**config.mk**
```make
export PLATFORM = ihp-sg13g2
export DESIGN_NAME = regfile_host
export DESIGN_NICKNAME = d
export VERILOG_FILES = /design/src/rtl/regfile_host.sv
export SDC_FILE = /design/constraint.sdc
export NUM_CORES = 1
export LEC_CHECK = 0
export BUFFER_PORTS_ARGS = -buffer_cell sg13g2_buf_4
export CORE_ASPECT_RATIO = 1.1
export CORE_MARGIN = 20
export CORE_UTILIZATION = 35
export CTS_BUF_LIST = sg13g2_buf_8 sg13g2_buf_16
export DETAILED_ROUTE_END_ITERATION = 6
export GPL_TIMING_DRIVEN = 0
export SLEW_MARGIN = 20
export SYNTH_ARGS = -nofsm -noshare
export SYNTH_HDL_FRONTEND = slang
export SYNTH_SLANG_ARGS = --single-unit
export TNS_END_PERCENT = 30
```
**constraint.sdc**
```tcl
create_clock -name clk -period 1.1 [get_ports clk]
set_input_delay 0 -clock clk [delete_from_list [all_inputs] [get_ports clk]]
set_output_delay 0 -clock clk [all_outputs]
set_load 0.1 [all_outputs]
```
**src/rtl/regfile_host.sv**
```systemverilog
// regfile_host
// Command front-end for an external two-read/one-write register file.
// Commands:
//   WRITE - single register write.
//   READ  - dual read, returned as one held response.
//   FILL  - writes base + 2*i into every entry.
//   DUMP  - reads the pair (i, i+REGS/2) for each i in the lower half,
//           giving one response per pair.
//
// Ports
//   clk, rst_n               : clock, asynchronous active-low reset
//   cmd_valid / cmd_ready    : command handshake
//   cmd_op                   : 00 WRITE, 01 READ, 10 FILL, 11 DUMP
//   cmd_addr_a / cmd_addr_b  : write/read address A, read address B
//   cmd_data                 : write data or FILL base value
//   rsp_valid / rsp_ready    : response handshake
//   rsp_data_a / rsp_data_b  : captured read data
//   rsp_addr                 : address A belonging to the response
//   busy                     : high whenever a command is in progress
//   address_w/a/b, enable_w/a/b, In : register-file drive
//   OutA, OutB               : register-file read data, valid one cycle after
//                              the edge that sampled enable_a/enable_b
module regfile_host #(
  parameter int REGS = 32
) (
  input  logic        clk,
  input  logic        rst_n,
  input  logic        cmd_valid,
  output logic        cmd_ready,
  input  logic [1:0]  cmd_op,
  input  logic [4:0]  cmd_addr_a,
  input  logic [4:0]  cmd_addr_b,
  input  logic [31:0] cmd_data,
  output logic        rsp_valid,
  input  logic        rsp_ready,
  output logic [31:0] rsp_data_a,
  output logic [31:0] rsp_data_b,
  output logic [4:0]  rsp_addr,
  output logic        busy,
  output logic [4:0]  address_w,
  output logic [4:0]  address_a,
  output logic [4:0]  address_b,
  output logic        enable_w,
  output logic        enable_a,
  output logic        enable_b,
  output logic [31:0] In,
  input  logic [31:0] OutA,
  input  logic [31:0] OutB
);

  localparam logic [2:0] ST_IDLE     = 3'd0;
  localparam logic [2:0] ST_WR       = 3'd1;
  localparam logic [2:0] ST_FILL     = 3'd2;
  localparam logic [2:0] ST_RD_ISSUE = 3'd3;
  localparam logic [2:0] ST_RD_WAIT  = 3'd4;
  localparam logic [2:0] ST_RESP     = 3'd5;

  localparam logic [1:0] OP_WRITE = 2'b00;
  localparam logic [1:0] OP_READ  = 2'b01;
  localparam logic [1:0] OP_FILL  = 2'b10;
  localparam logic [1:0] OP_DUMP  = 2'b11;

  localparam logic [4:0] LAST_ADDR = 5'(REGS - 1);
  localparam logic [4:0] HALF      = 5'(REGS / 2);
  localparam logic [4:0] DUMP_LAST = 5'(REGS / 2 - 1);

  logic [2:0]  state_q, state_d;
  logic [1:0]  op_q, op_d;
  logic [4:0]  addr_a_q, addr_a_d;
  logic [4:0]  addr_b_q, addr_b_d;
  logic [31:0] data_q, data_d;
  logic [4:0]  cnt_q, cnt_d;
  logic [31:0] rsp_data_a_q, rsp_data_a_d;
  logic [31:0] rsp_data_b_q, rsp_data_b_d;
  logic [4:0]  rsp_addr_q, rsp_addr_d;

  logic [4:0]  rd_addr_a, rd_addr_b;

  // DUMP walks the loop counter over the lower half and pairs it with the
  // matching upper-half entry; READ uses the latched command addresses.
  always_comb begin
    rd_addr_a = addr_a_q;
    rd_addr_b = addr_b_q;
    if (op_q == OP_DUMP) begin
      rd_addr_a = cnt_q;
      rd_addr_b = cnt_q + HALF;
    end
  end

  // Sequencing. Commands are latched on acceptance so later changes on the
  // cmd_* inputs cannot disturb the operation in progress.
  always_comb begin
    state_d      = state_q;
    op_d         = op_q;
    addr_a_d     = addr_a_q;
    addr_b_d     = addr_b_q;
    data_d       = data_q;
    cnt_d        = cnt_q;
    rsp_data_a_d = rsp_data_a_q;
    rsp_data_b_d = rsp_data_b_q;
    rsp_addr_d   = rsp_addr_q;
    case (state_q)
      ST_IDLE: begin
        if (cmd_valid) begin
          op_d     = cmd_op;
          addr_a_d = cmd_addr_a;
          addr_b_d = cmd_addr_b;
          data_d   = cmd_data;
          cnt_d    = 5'd0;
          case (cmd_op)
            OP_WRITE: state_d = ST_WR;
            OP_FILL:  state_d = ST_FILL;
            default:  state_d = ST_RD_ISSUE;
          endcase
        end
      end
      ST_WR: state_d = ST_IDLE;
      ST_FILL: begin
        // The counter only ever wraps back to zero here, on the last write.
        if (cnt_q == LAST_ADDR) begin
          cnt_d   = 5'd0;
          state_d = ST_IDLE;
        end else begin
          cnt_d = cnt_q + 5'd1;
        end
      end
      ST_RD_ISSUE: state_d = ST_RD_WAIT;
      ST_RD_WAIT: begin
        // Register-file data is valid in this cycle, one edge after issue.
        rsp_data_a_d = OutA;
        rsp_data_b_d = OutB;
        rsp_addr_d   = rd_addr_a;
        state_d      = ST_RESP;
      end
      ST_RESP: begin
        if (rsp_ready) begin
          if (op_q == OP_DUMP && cnt_q != DUMP_LAST) begin
            cnt_d   = cnt_q + 5'd1;
            state_d = ST_RD_ISSUE;
          end else begin
            cnt_d   = 5'd0;
            state_d = ST_IDLE;
          end
        end
      end
      default: state_d = ST_IDLE;
    endcase
  end

  // Register-file drive decodes straight from state so an asynchronous reset
  // drops every enable immediately. Idle buses are forced to zero.
  always_comb begin
    enable_w  = 1'b0;
    address_w = 5'd0;
    In        = 32'd0;
    enable_a  = 1'b0;
    enable_b  = 1'b0;
    address_a = 5'd0;
    address_b = 5'd0;
    case (state_q)
      ST_WR: begin
        enable_w  = 1'b1;
        address_w = addr_a_q;
        In        = data_q;
      end
      ST_FILL: begin
        enable_w  = 1'b1;
        address_w = cnt_q;
        In        = data_q + {26'd0, cnt_q, 1'b0};
      end
      ST_RD_ISSUE: begin
        enable_a  = 1'b1;
        enable_b  = 1'b1;
        address_a = rd_addr_a;
        address_b = rd_addr_b;
      end
      default: ;
    endcase
  end

  assign cmd_ready  = rst_n && (state_q == ST_IDLE);
  assign busy       = (state_q != ST_IDLE);
  assign rsp_valid  = (state_q == ST_RESP);
  assign rsp_data_a = rsp_data_a_q;
  assign rsp_data_b = rsp_data_b_q;
  assign rsp_addr   = rsp_addr_q;

  always_ff @(posedge clk or negedge rst_n) begin
    if (!rst_n) begin
      state_q      <= ST_IDLE;
      op_q         <= OP_WRITE;
      addr_a_q     <= 5'd0;
      addr_b_q     <= 5'd0;
      data_q       <= 32'd0;
      cnt_q        <= 5'd0;
      rsp_data_a_q <= 32'd0;
      rsp_data_b_q <= 32'd0;
      rsp_addr_q   <= 5'd0;
    end else begin
      state_q      <= state_d;
      op_q         <= op_d;
      addr_a_q     <= addr_a_d;
      addr_b_q     <= addr_b_d;
      data_q       <= data_d;
      cnt_q        <= cnt_d;
      rsp_data_a_q <= rsp_data_a_d;
      rsp_data_b_q <= rsp_data_b_d;
      rsp_addr_q   <= rsp_addr_d;
    end
  end

endmodule

```
**ihp-sg13g2_excerpts/config.mk**
```make
# Some lines of ihp-sg13g2/config.mk
# The design's config.mk overrides what is set with ?=.
export DONT_USE_CELLS += \
sg13g2_lgcp_1 \
sg13g2_sighold \
sg13g2_slgcp_1 \
sg13g2_dfrbp_2
export IO_PLACER_V ?= Metal2
export IO_PLACER_H ?= Metal3
export CORE_MARGIN ?= 17.5
export PLACE_DENSITY ?= 0.65
export MIN_ROUTING_LAYER    ?= Metal2
export MAX_ROUTING_LAYER    ?= Metal5
```
**ihp-sg13g2_excerpts/tech.lef**
```lef
# Some lines of ihp-sg13g2/lef/sg13g2_tech.lef
LAYER Metal1
  TYPE ROUTING ;
  DIRECTION HORIZONTAL ;
  PITCH 0.42 ;
  WIDTH 0.16 ;
END Metal1
LAYER Metal2
  TYPE ROUTING ;
  DIRECTION VERTICAL ;
  PITCH 0.48 ;
  WIDTH 0.20 ;
END Metal2
LAYER Metal3
  TYPE ROUTING ;
  DIRECTION HORIZONTAL ;
  PITCH 0.42 ;
  WIDTH 0.20 ;
END Metal3
LAYER Metal4
  TYPE ROUTING ;
  DIRECTION VERTICAL ;
  PITCH 0.48 ;
  WIDTH 0.20 ;
END Metal4
LAYER Metal5
  TYPE ROUTING ;
  DIRECTION HORIZONTAL ;
  PITCH 0.42 ;
  WIDTH 0.20 ;
END Metal5
# Some lines of ihp-sg13g2/lef/sg13g2_stdcell.lef
SITE CoreSite
  CLASS CORE ;
  SIZE 0.48 BY 3.78 ;
END CoreSite
```
**ihp-sg13g2_excerpts/setRC.tcl**
```tcl
# Some lines of ihp-sg13g2/setRC.tcl
# Resistance in kohm and capacitance in pF, per um of wire. Final timing uses extracted values instead.
set_layer_rc -layer Metal2 -resistance 2.53519E-03 -capacitance 1.69121E-04
set_layer_rc -layer Metal3 -resistance 1.54329E-03 -capacitance 1.82832E-04
set_layer_rc -layer Metal4 -resistance 6.31424E-04 -capacitance 1.66454E-04
set_layer_rc -layer Metal5 -resistance 6.84051E-04 -capacitance 8.57431E-05
set_wire_rc -signal -resistance 2.07259E-03 -capacitance 1.73072E-04
set_wire_rc -clock -resistance 2.48603E-03 -capacitance 1.44812E-04
```
**ihp-sg13g2_excerpts/cells.lib**
```liberty
/* Excerpt of the cell library that the flow read, with its values unchanged. Cells: for some kinds
   of gate, the type with the most total area after synthesis (run 1). It also covers part of the
   worst setup path after synthesis (run 1). Delay tables are given for some arcs of that path, cut
   to the rows and columns near its slews and loads. Where several tables fit an arc's edges, the
   slowest sets its delay; tables that set no delay on this path are left out. The other tables are
   samples, cut to their first index points. Everything else is left out. */
/* ihp-sg13g2/lib/sg13g2_stdcell_typ_1p20V_25C.lib */
library (sg13g2_stdcell_typ_1p20V_25C) {
  delay_model : table_lookup;
  capacitive_load_unit (1,pf);
  leakage_power_unit : "1pW";
  time_unit : "1ns";
  voltage_unit : "1V";
  nom_temperature : 25;
  nom_voltage : 1.2;
  operating_conditions (sg13g2_stdcell_typ_1p20V_25C) {
    process : 1;
    temperature : 25;
    voltage : 1.2;
  }
  lu_table_template (TIMING_DELAY_7x7ds1) {
    variable_1 : input_net_transition;
    variable_2 : total_output_net_capacitance;
  }
  power_lut_template (passive_POWER_7x1ds1) {
    variable_1 : input_transition_time;
  }
  cell (sg13g2_a221oi_1) {
    area : 14.5152;
    pin (Y) {
      direction : "output";
      function : "!((A1*A2)+(B1*B2)+C1)";
      timing () {
        related_pin : "B1";
        timing_sense : negative_unate;
        timing_type : combinational;
        when : "(A1 * !A2 * B2 * !C1)";
        cell_rise (TIMING_DELAY_7x7ds1) {
          index_1 ("0.0186, 0.0966, 0.174");
          index_2 ("0.039, 0.0648, 0.108");
          values ( \
            "0.433787, 0.660945, 1.04095", \
            "0.464102, 0.691878, 1.0722", \
            "0.490416, 0.718543, 1.0994" \
          );
        }
      }
    }
    pin (A1) {
      direction : "input";
      capacitance : 0.00296655;
    }
    pin (A2) {
      direction : "input";
      capacitance : 0.00300247;
    }
    pin (B1) {
      direction : "input";
      capacitance : 0.00292453;
    }
    pin (B2) {
      direction : "input";
      capacitance : 0.00302059;
    }
    pin (C1) {
      direction : "input";
      capacitance : 0.0028559;
    }
  }
  cell (sg13g2_buf_4) {
    area : 14.5152;
    pin (X) {
      direction : "output";
      function : "A";
      timing () {
        related_pin : "A";
        timing_sense : positive_unate;
        timing_type : combinational;
        cell_rise (TIMING_DELAY_7x7ds1) {
          index_1 ("0.0186, 0.0966");
          index_2 ("0.001, 0.0936");
          values ( \
            "0.0708627, 0.146472", \
            "0.112562, 0.189354" \
          );
        }
      }
    }
    pin (A) {
      direction : "input";
      capacitance : 0.00370215;
    }
  }
  cell (sg13g2_buf_8) {
    area : 23.5872;
    pin (X) {
      direction : "output";
      function : "A";
      timing () {
        related_pin : "A";
        timing_sense : positive_unate;
        timing_type : combinational;
        cell_fall (TIMING_DELAY_7x7ds1) {
          index_1 ("0.0186, 0.0966, 0.174");
          index_2 ("0.001, 0.1872");
          values ( \
            "0.0630408, 0.128584", \
            "0.100198, 0.166951", \
            "0.124937, 0.193854" \
          );
        }
      }
    }
    pin (A) {
      direction : "input";
      capacitance : 0.00856578;
    }
  }
  cell (sg13g2_dfrbpq_1) {
    area : 48.9888;
    cell_leakage_power : 510.516;
    pin (Q) {
      direction : "output";
      function : "IQ";
      timing () {
        related_pin : "CLK";
        timing_sense : non_unate;
        timing_type : rising_edge;
        cell_fall (TIMING_DELAY_7x7ds1) {
          index_1 ("0.0186, 0.0966");
          index_2 ("0.001, 0.0234");
          values ( \
            "0.154285, 0.209118", \
            "0.191894, 0.246853" \
          );
        }
      }
    }
    pin (CLK) {
      direction : "input";
      capacitance : 0.00276968;
      internal_power () {
        rise_power (passive_POWER_7x1ds1) {
          index_1 ("0.0186, 0.0966, 0.174");
          values ( \
            "0.0110468, 0.0106605, 0.0106869" \
          );
        }
      }
    }
    pin (D) {
      direction : "input";
      capacitance : 0.00141962;
    }
    pin (RESET_B) {
      direction : "input";
      capacitance : 0.00508666;
    }
    ff (IQ,IQN) {
      clear : "RESET_B'";
      clocked_on : "CLK";
      next_state : "D";
    }
  }
  cell (sg13g2_mux2_1) {
    area : 18.144;
    cell_leakage_power : 246.339;
    pin (X) {
      direction : "output";
      function : "(!S*A0)+(S*A1)";
    }
    pin (A0) {
      direction : "input";
      capacitance : 0.00278055;
    }
    pin (A1) {
      direction : "input";
      capacitance : 0.00288461;
    }
    pin (S) {
      direction : "input";
      capacitance : 0.00505031;
    }
  }
  cell (sg13g2_nand2_1) {
    area : 7.2576;
    cell_leakage_power : 81.2456;
    pin (Y) {
      direction : "output";
      function : "!(A*B)";
    }
    pin (A) {
      direction : "input";
      capacitance : 0.00288593;
    }
    pin (B) {
      direction : "input";
      capacitance : 0.00297812;
    }
  }
  cell (sg13g2_nor2_1) {
    area : 7.2576;
    pin (Y) {
      direction : "output";
      function : "!(A+B)";
      timing () {
        related_pin : "A";
        timing_sense : negative_unate;
        timing_type : combinational;
        cell_rise (TIMING_DELAY_7x7ds1) {
          index_1 ("0.0186, 0.0966");
          index_2 ("0.001, 0.0234, 0.039");
          values ( \
            "0.0419479, 0.172917, 0.262696", \
            "0.0656106, 0.20404, 0.294121" \
          );
        }
      }
    }
    pin (A) {
      direction : "input";
      capacitance : 0.00304068;
    }
    pin (B) {
      direction : "input";
      capacitance : 0.00291906;
    }
  }
  cell (sg13g2_o21ai_1) {
    area : 9.072;
    pin (Y) {
      direction : "output";
      function : "!((A1+A2)*B1)";
      timing () {
        related_pin : "A1";
        timing_sense : negative_unate;
        timing_type : combinational;
        cell_fall (TIMING_DELAY_7x7ds1) {
          index_1 ("0.0186, 0.0966");
          index_2 ("0.001, 0.0234");
          values ( \
            "0.0463427, 0.141384", \
            "0.0732122, 0.176555" \
          );
        }
      }
    }
    pin (A1) {
      direction : "input";
      capacitance : 0.00337155;
    }
    pin (A2) {
      direction : "input";
      capacitance : 0.0033406;
    }
    pin (B1) {
      direction : "input";
      capacitance : 0.00320963;
    }
  }
}
```
# The excerpt's cells in the synthesized netlist (run 1)
# synth_cell_usage
cell_type	n	area_um2
dfrbpq_1	121	5927.6
mux2_1	111	2014.0
nand2_1	57	413.7
o21ai_1	32	290.3
nor2_1	23	166.9
buf_8	7	165.1
a221oi_1	3	43.5
buf_4	3	43.5
other types (25)	248	2312.5
total	605	11377.2

# Slew, load and delay along the worst setup path after synthesis (run 1)
# Ideal clock, no wire load.
# synth_launch
path_kind	register to output
launch_clock_arrival_ns	0.0000
# synth_arcs
cell_type	pins	edges	in_slew_ns	load_pF	arc_delay_ns
dfrbpq_1	CLK->Q	rise->fall	0.0000	0.0116	0.1711
buf_8	A->X	fall->fall	0.0447	0.0322	0.0866
nor2_1	A->Y	fall->rise	0.0284	0.0065	0.0772
o21ai_1	A1->Y	rise->fall	0.0783	0.0113	0.1136
a22oi_1	B1->Y	fall->rise	0.0889	0.0039	0.1021
buf_4	A->X	rise->rise	0.0817	0.0212	0.1213
a21oi_2	A2->Y	rise->fall	0.0406	0.0256	0.1024
buf_8	A->X	fall->fall	0.0956	0.0321	0.1109
a221oi_1	B1->Y	fall->rise	0.0300	0.1000	0.9751
# synth_capture
arrival_ns	1.8602
required_ns	1.1000
path_slack_ns	-0.7602

==> metrics.txt, run 1 <==
vias per std cell=5.772; Metal4 Routed Length=1.227 mm; placed cell count=895; worst slew pin tran=0.3041 ns; Seq pwr share=28.0%; GP Congestion=0.5947; Fin. Hold Viols=0; Design Area, Final=0.02117 mm2; crit path DAT=1.86 ns; worst reg-to-reg path cell count=7; Routed WL=37.75 mm; DIE WIDTH=211.9 um; Clock Latency Late Sink=0.38 ns; max_cap viols=0; most frequent cells in the layout=buf_4, buf_8, dfrbpq_1; YS warnings=1; n_diodes=0; Critical R2R Capture=state_q[0]; DR WL/cell=33.56 um; Cell variety after synth=33; share of layout cells above drive strength 1=40.98%; Max Used Layer=Metal4; CTS tree=done; Routed Metal3 length=17.72 mm; FILL cells=1,367; nets=1,231; CTS Root Cell=buf_8; pwr dens=1662 mW/mm2; most common cell after layout, fill and taps aside=buf_4; critical path class=register to output pin; DRC=0; RSZ-0062 raised after global routing=true; clock skew=0.02315 ns; clk slew on worst S/H paths=0.03 ns; Num CTS Buffers=49; n_taps=0; WHS=0.06466 ns; Mapped Area=0.01138 mm2; reg-to-reg setup timing slack=-0.12 ns; #FFs+latches synth=121; f_max=538.0 MHz; Worst VDD drop=0.02097 V; Leak=948.2 nW; crit path launch type=register; status=finished with violations; Post-Synthesis Cells=605; IO Pins=234; failing checks=fanout limit, setup timing; Post-DP HPWL=25.63 mm; CP Data Required Time=1.10 ns; worst r2r src=cnt_q[2]; largest net degree at the start of global routing=17; Core Util, Final=66.70%; Post-DRT Antenna Nets=0; # setup viols final=100; drt pass-1 iters=5; Hold WC Path Type=input port to asynchronous set/reset pin; overall power=35.19 mW; switching share of power=40.73%; Net Sw Power=14.33 mW; post-synthesis xor/xnor area fraction=0.5103%; std cell rows=49; vias in the first global route=6,783; DRT Metal2 WL=18.81 mm; Die ar.=0.04855 mm2; largest family of logic cells by synthesized area=multiplexers; Mean Syn Cell Area=18.81 um2; CP Capture Type=output pin; P_int=20.86 mW; maximum buffer depth of the clock tree=3; Worst Slack Setup Final=-0.7588 ns; H-tree depth=5; GRT Total Usage=10.11%; crit path max fanout=8; Seq/Total Area, Yosys=52.10%; Area Overhead vs Synth=86.06%; Die H=229.1 um; Initial Util=35.85%; core area=0.03174 mm2; CTS sink cnt=121; first-pass GRT wire length=54.15 mm; antenna violations before repair=0; GRT overflow=0; Port Buf Inserts=233; post-synthesis compound-gate area fraction=8.875%; Via Count=6,493; final max-slew violation count=0; final worst path period share=169.0%; clock share of power=17.5%; Post-Syn Nets=717; fin cells=1,125; simple-gate share of the synthesized area=14.69%; max-fanout violation count=1; drt first-iter violations=327; Slew HR=87.87%; logic gate share of total power=54.5%; post-synthesis mux area share=17.70%; Final Critical Period=1.859 ns; Post-DP Area=0.01533 mm2
## sequential cells by signal, indices dropped and copies added, names as in the netlist
name and flops:
op_q 2, cnt_q 5, rsp_data_a 32, data_q 32, rsp_addr 5, state_q 3, rsp_data_b 32, addr_b_q 5
addr_a_q 5
## worst max-delay path by stage
stage / from / slack, ns / depth (start not counted) / endpoint
5_1_grt: data_q[6] / -0.86 / 10 / In[29]
2_1_floorplan: data_q[2] / -0.72 / 7 / In[23]
3_3_place_gp: data_q[7] / -0.53 / 9 / In[30]
3_5_place_dp: state_q[2] / -0.91 / 13 / In[27]
6_report: data_q[13] / -0.76 / 10 / In[30]
4_1_cts: data_q[11] / -0.80 / 11 / In[30]
## worst max-delay path, stage by stage, from the launching register on
cell	delay, ns
dfrbpq_1	0.24
nand4_1	0.19
nor4_2	0.17
nand4_1	0.15
buf_1	0.11
a21oi_2	0.13
buf_8	0.12
buf_16	0.07
a22oi_1	0.06
o21ai_1	0.10
buf_8	0.16
## through the flow
| step | worst slack, ns | TNS (ns) |
|---|---|---|
| after floorplan | -0.7195 | -15.88 |
| after global placement | -0.5340 | -38.43 |
| after detailed placement | -0.9104 | -71.33 |
| after CTS | -0.8017 | -26.02 |
| after global routing | -0.8641 | -34.51 |
| final | -0.7588 | -27.94 |
## power groups by stage
stage          sequential [mW]  combinational (mW)  clock (mW)
4_1_cts                   9.78                18.1        6.15
3_5_place_dp              9.82                15.6           0
5_1_grt                   10.0                19.9        6.45
6_report                  9.84                19.2        6.16
3_3_place_gp              9.76                15.4           0
2_1_floorplan             13.8                7.03           0
## routing by layer
layer   global-route usage, %  up-vias
Metal1                      -     3265
Metal2                  24.42     3035
Metal3                  16.67      193
Metal4                 0.2499        0
Metal5                      0        -
## area by class of cell
cell class,count,area (um2),share of cell area [%]
clock inverter,8,43.55,0.2057
timing repair buffer,466,7666,36.21
multi-input combinational,402,4993,23.59
clock buffer,49,1504,7.105
buffer,52,843.7,3.985
inverter,27,177.8,0.8399
sequential,121,5942,28.07
## cells by family (layout without fill, tap and decap cells)
logic type                after synthesis  in the layout
muxes                                 111            111
AOI/OAI and AO/OA                      99             99
buffers and inverters                  82            602
and+or+nand+nor                       188            188
xor gates and xnor gates                4              4
DFF                                   121            121
## Yosys cell counts
master	count	area, um2
nor3_1	20	181.4
a21oi_2	3	43.55
nand2_1	57	413.7
inv_1	27	147.0
nand2b_1	9	81.65
a22oi_1	23	249.5
a221oi_1	3	43.55
nand3b_1	1	12.70
nand3_1	18	163.3
a21o_1	9	114.3
mux2_1	111	2014
or4_1	1	14.52
dfrbpq_1	121	5928
or3_1	2	25.40
nor4_1	9	97.98
xnor2_1	2	29.03
a21oi_1	28	254.0
and2_1	19	172.4
o21ai_1	32	290.3
buf_1	37	268.5
nor2_1	23	166.9
a21o_2	1	14.52
buf_4	3	43.55
buf_8	7	165.1
and4_1	4	58.06
nand4_1	10	108.9
nor4_2	2	43.55
xor2_1	2	29.03
nor2b_1	6	54.43
buf_2	8	72.58
nand2_2	1	10.89
and3_1	3	38.10
or2_1	3	27.22
## repair_timing
item / in CTS / in global routing
setup buffers: 46 / 29
endpoints found under the setup margin: 168 / 139
resized for setup: 200 / 82
hold endpoints to repair: 114 / 0
hold buffers: 111 / 0
pin swaps: 38 / 31
(Power assumes the default switching activity.)
==> inputs of run 2 (changes only) <==
Settings changed: BUFFER_PORTS_ARGS -buffer_cell sg13g2_buf_4 to not set, DONT_BUFFER_PORTS set to 1.
==> run 2 against run 1 <==
The run ends with hold timing, fanout limit, setup timing unresolved; first-iteration DRC count grew 31%; clock power hardly changed; largest cell class is now sequential cells; sequential cell count unchanged.
==> metrics.txt, run 2 (synthesized netlist as in run 1, its figures left out) <==
placed cell count=641; Port Buf Inserts=0; Design Area, Final=0.01756 mm2; clk slew on worst S/H paths=0.03 ns; GRT Total Usage=9.270%; IO Pins=234; crit path DAT=2.45 ns; WHS=-0.2248 ns; fin cells=912; Area Overhead vs Synth=54.31%; share of layout cells above drive strength 1=27.52%; most common cell after layout, fill and taps aside=dlygate4sd3_1; status=finished with violations; FILL cells=1,523; Initial Util=35.85%; max-fanout violation count=3; # setup viols final=82; RSZ-0062 raised after global routing=true; drt first-iter violations=427; CP Data Required Time=1.10 ns; pwr dens=1792 mW/mm2; Post-DP Area=0.01180 mm2; n_taps=0; Leak=1104 nW; final worst path period share=222.4%; Fin. Hold Viols=77; overall power=31.46 mW; first-pass GRT wire length=49.36 mm; vias per std cell=6.511; GP Congestion=0.6145; n_diodes=0; CTS tree=done; CTS sink cnt=121; H-tree depth=5; Post-DRT Antenna Nets=0; GRT overflow=0; drt pass-1 iters=5; Hold WC Path Type=input port to asynchronous set/reset pin; Die ar.=0.04855 mm2; crit path max fanout=4; maximum buffer depth of the clock tree=3; f_max=408.8 MHz; DR WL/cell=39.02 um; DIE WIDTH=211.9 um; DRC=0; max_cap viols=0; Post-DP HPWL=22.28 mm; most frequent cells in the layout=dlygate4sd3_1, mux2_1, dfrbpq_1; CTS Root Cell=buf_8; final max-slew violation count=0; crit path launch type=register; largest net degree at the start of global routing=123; Final Critical Period=2.446 ns; clock skew=0.01902 ns; Worst Slack Setup Final=-1.346 ns; Die H=229.1 um; antenna violations before repair=0; CP Capture Type=output pin; Num CTS Buffers=49; Core Util, Final=55.32%; critical path class=register to output pin; std cell rows=49; core area=0.03174 mm2; vias in the first global route=5,888; Slew HR=46.15%; nets=1,018; failing checks=hold timing, fanout limit, setup timing; Worst VDD drop=0.01774 V; worst slew pin tran=1.350 ns; Via Count=5,938; Clock Latency Late Sink=0.37 ns; Routed WL=35.59 mm
## run 2: cell types whose count changed in the layout (fill, tap and decap cells not counted), sizes merged
cell / before / now
dlygate4sd3: 111 / 115
buf: 456 / 239
## run 2: final cells by class
class                   count  area [um2]  area share [%]
clock inverters             8       43.55          0.2480
multi-input cells         402        5024           28.61
plain buffers              47       778.4           4.433
inverters                  27       225.0           1.281
repair buffers            258        4033           22.97
clock buffers              49        1504           8.567
flip-flops and latches    121        5949           33.88
## run 2: metrics by stage
step | setup TNS (ns) | setup WS [ns]
2_1_floorplan | -15.88 | -0.7195
3_3_place_gp | -49.99 | -0.9623
3_5_place_dp | -92.42 | -1.185
4_1_cts | -38.21 | -1.273
5_1_grt | -46.99 | -1.451
6_report | -41.29 | -1.346
## run 2: where the power goes
part	internal (mW)	total, mW	switching, mW
clock network	4.33	6.14	1.82
registers	8.94	14.4	5.43
logic	4.44	10.9	6.51
## run 2: metal layers
metal / wire, um / share of wire [%] / up-vias / GRT usage [%]
Metal4: 1395 / 3.9 / 2 / 0.2406
Metal5: 31 / 0.087 / - / 0
Metal3: 16710 / 47 / 239 / 14.98
Metal1: - / - / 2840 / -
Metal2: 17450 / 49 / 2857 / 22.80
## run 2: worst max-delay path: stages, from the launching register on
cell	delay, ns
dfrbpq_2	0.21
a22oi_1	0.09
o21ai_1	0.15
buf_1	0.11
a22oi_1	0.07
buf_4	0.10
buf_2	0.08
buf_8	0.07
a221oi_1	0.20
buf_2	0.16
buf_8	0.08
nand3b_1	0.08
nand3_1	0.69
## run 2: repair_timing
action	in CTS	in global routing
pin swaps	55	35
setup endpoints to repair	171	145
setup buffers	81	41
gates resized for setup	221	48
hold buffers	110	7
endpoints found under the hold margin	237	44
## run 2: worst paths after layout
check / slack (ns) / cells past startpoint / end / from
setup / recovery: -1.35 / 12 / In[15] / cnt_q[0]
setup reg to reg: -0.34 / 9 / state_q[0] / cnt_q[1]
hold / removal: -0.22 / 0 / rsp_addr[3] / rst_n
min in group clk: 0.12 / 2 / rsp_data_b[31] / OutB[31]
max in group asynchronous: 0.47 / 3 / rsp_data_a[23] / rst_n
hold reg to reg: 0.32 / 1 / addr_b_q[4] / addr_b_q[4]
==> inputs of run 3 (changes only) <==
Settings changed: TNS_END_PERCENT 30 to 50.
==> run 3 against run 2 <==
The flow still finishes with violations (hold timing, fanout limit, setup timing); count of clock-buffer cells in the layout unchanged; routed wire length up 0.35%; critical endpoint is now In[30]; die area unchanged; final cell count shrank 1.1%; core utilization increased by 0.86 points; worst hold slack worse by 0.035 ns; via count rose by 1.4%; global-route usage rose by 0.16 points; first-iteration DRC count shrank 4.7%; non-clock buffer count shrank 10; fmax grew 3.4%.
==> metrics.txt, run 3 (synthesized netlist as in run 1, its figures left out) <==
crit path cell chain=buf_8 > buf_16 > nor2_2 > o21ai_1 > a22oi_1 > buf_4 > a21oi_2 > buf_8 > buf_1 > buf_8 > and3_1 > o21ai_1; status=finished with violations; critical path class=register to output pin; max-fanout violation count=1; Initial Util=35.85%; Seq pwr share=45.3%; switching share of power=43.65%; DIE WIDTH=211.9 um; largest net degree at the start of global routing=123; worst reg-to-reg path cell count=12; Largest stage delay, worst path=0.84 ns; worst r2r src=state_q[2]; Die ar.=0.04855 mm2; Core Util, Final=56.18%; crit path launch type=register; final worst path period share=215.2%; WHS=-0.2602 ns; Port Buf Inserts=0; Worst Slack Setup Final=-1.267 ns; Routed WL=35.71 mm; final max-slew violation count=0; Post-DRT Antenna Nets=0; DP Worst Slack=-1.174 ns; CTS sink cnt=121; Crit path depth=12; pwr dens=1787 mW/mm2; CTS tree=done; CP delay by family, top=compound AO/OA/AOI/OAI gates; Via Count=6,020; Design Area, Final=0.01783 mm2; worst slew pin tran=1.363 ns; max_cap viols=0; Slew HR=45.63%; Fin. Hold Viols=121; logic gate share of total power=35.4%; n_taps=0; n_diodes=0; DRC=0; overall power=31.86 mW; clk slew on worst S/H paths=0.02 ns; maximum buffer depth of the clock tree=3; Die H=229.1 um; Net Sw Power=13.91 mW; Hold WC Path Type=input port to asynchronous set/reset pin; drt pass-1 iters=4; failing checks=hold timing, fanout limit, setup timing; Num CTS Buffers=49; P_int=17.95 mW; Post-DP HPWL=22.94 mm; CP Data Required Time=1.10 ns; f_max=422.5 MHz; Post-DP Area=0.01183 mm2; crit path DAT=2.37 ns; Final Critical Period=2.367 ns; hold buffer count at CTS=110; vias per std cell=6.674; # setup viols final=162; Area Overhead vs Synth=56.72%; clock skew=0.02221 ns; total negative setup slack=-57.13 ns; area of the multi-input gates=0.005049 mm2; clock share of power=19.3%; GRT overflow=0; CP bufs+invs=6; GP Congestion=0.6159; Reg area=0.005948 mm2; std cell rows=49; CP Capture Type=output pin; placed cell count=641; GRT Total Usage=9.435%; nets=1,008; core area=0.03174 mm2; DR WL/cell=39.59 um; CTS Root Cell=buf_8; drt first-iter violations=407; Critical path origin=cnt_q[1]; Clock Latency Late Sink=0.38 ns; H-tree depth=5; most used cell, CP=buf_8; CP max stage cell=o21ai_1; Leak=1098 nW; RSZ-0062 raised after global routing=true; vias in the first global route=5,995; share of layout cells above drive strength 1=28.60%; first-pass GRT wire length=50.47 mm; Worst VDD drop=0.04242 V; IO Pins=234; FILL cells=1,492; crit path max fanout=5; antenna violations before repair=0; most frequent cells in the layout=mux2_1, dfrbpq_1, dlygate4sd3_1; fin cells=902
==> run 3: area by class of cell <==
type	count	share of cell area (%)
Inverter	27	1.526
Clock buffer	49	8.435
Multi-Input combinational cell	402	28.32
Buffer	49	4.731
Timing Repair Buffer	246	23.39
Clock inverter	8	0.2442
Sequential cell	121	33.35
==> run 3: what timing repair did <==
action,in CTS,in global routing
setup endpoints to repair,168,149
pin swaps,52,41
setup buffers,87,43
endpoints found under the hold margin,237,95
gates resized for setup,215,88
==> run 3: power by group through the flow <==
stage | clock network, mW | registers [mW] | logic (mW)
global route | 6.43 | 14.6 | 11.8
floorplan | 0 | 13.8 | 7.07
global placement | 0 | 14.3 | 8.06
finish | 6.16 | 14.4 | 11.3
CTS | 6.13 | 14.3 | 10.3
detailed placement | 0 | 14.4 | 8.40
==> run 3: path summary, 6_finish.rpt <==
kind,endpoint,slack [ns]
worst max-delay path,In[30],-1.27
worst min-delay path,data_q[25],-0.26
worst max register to register,addr_a_q[0],-0.31
worst min register to register,addr_b_q[4],0.32
max in group asynchronous,rsp_data_a[5],1.23
min in group clk,data_q[27],0.12
==> run 3: routing by layer <==
| metal | share of wire (%) | routed length (um) | GRT usage, % | up-vias |
|---|---|---|---|---|
| Metal1 | - | - | - | 2816 |
| Metal4 | 5.1 | 1838 | 0.3239 | 6 |
| Metal5 | 0.22 | 80 | 0 | - |
| Metal3 | 45 | 15950 | 14.62 | 314 |
| Metal2 | 50 | 17840 | 23.94 | 2884 |
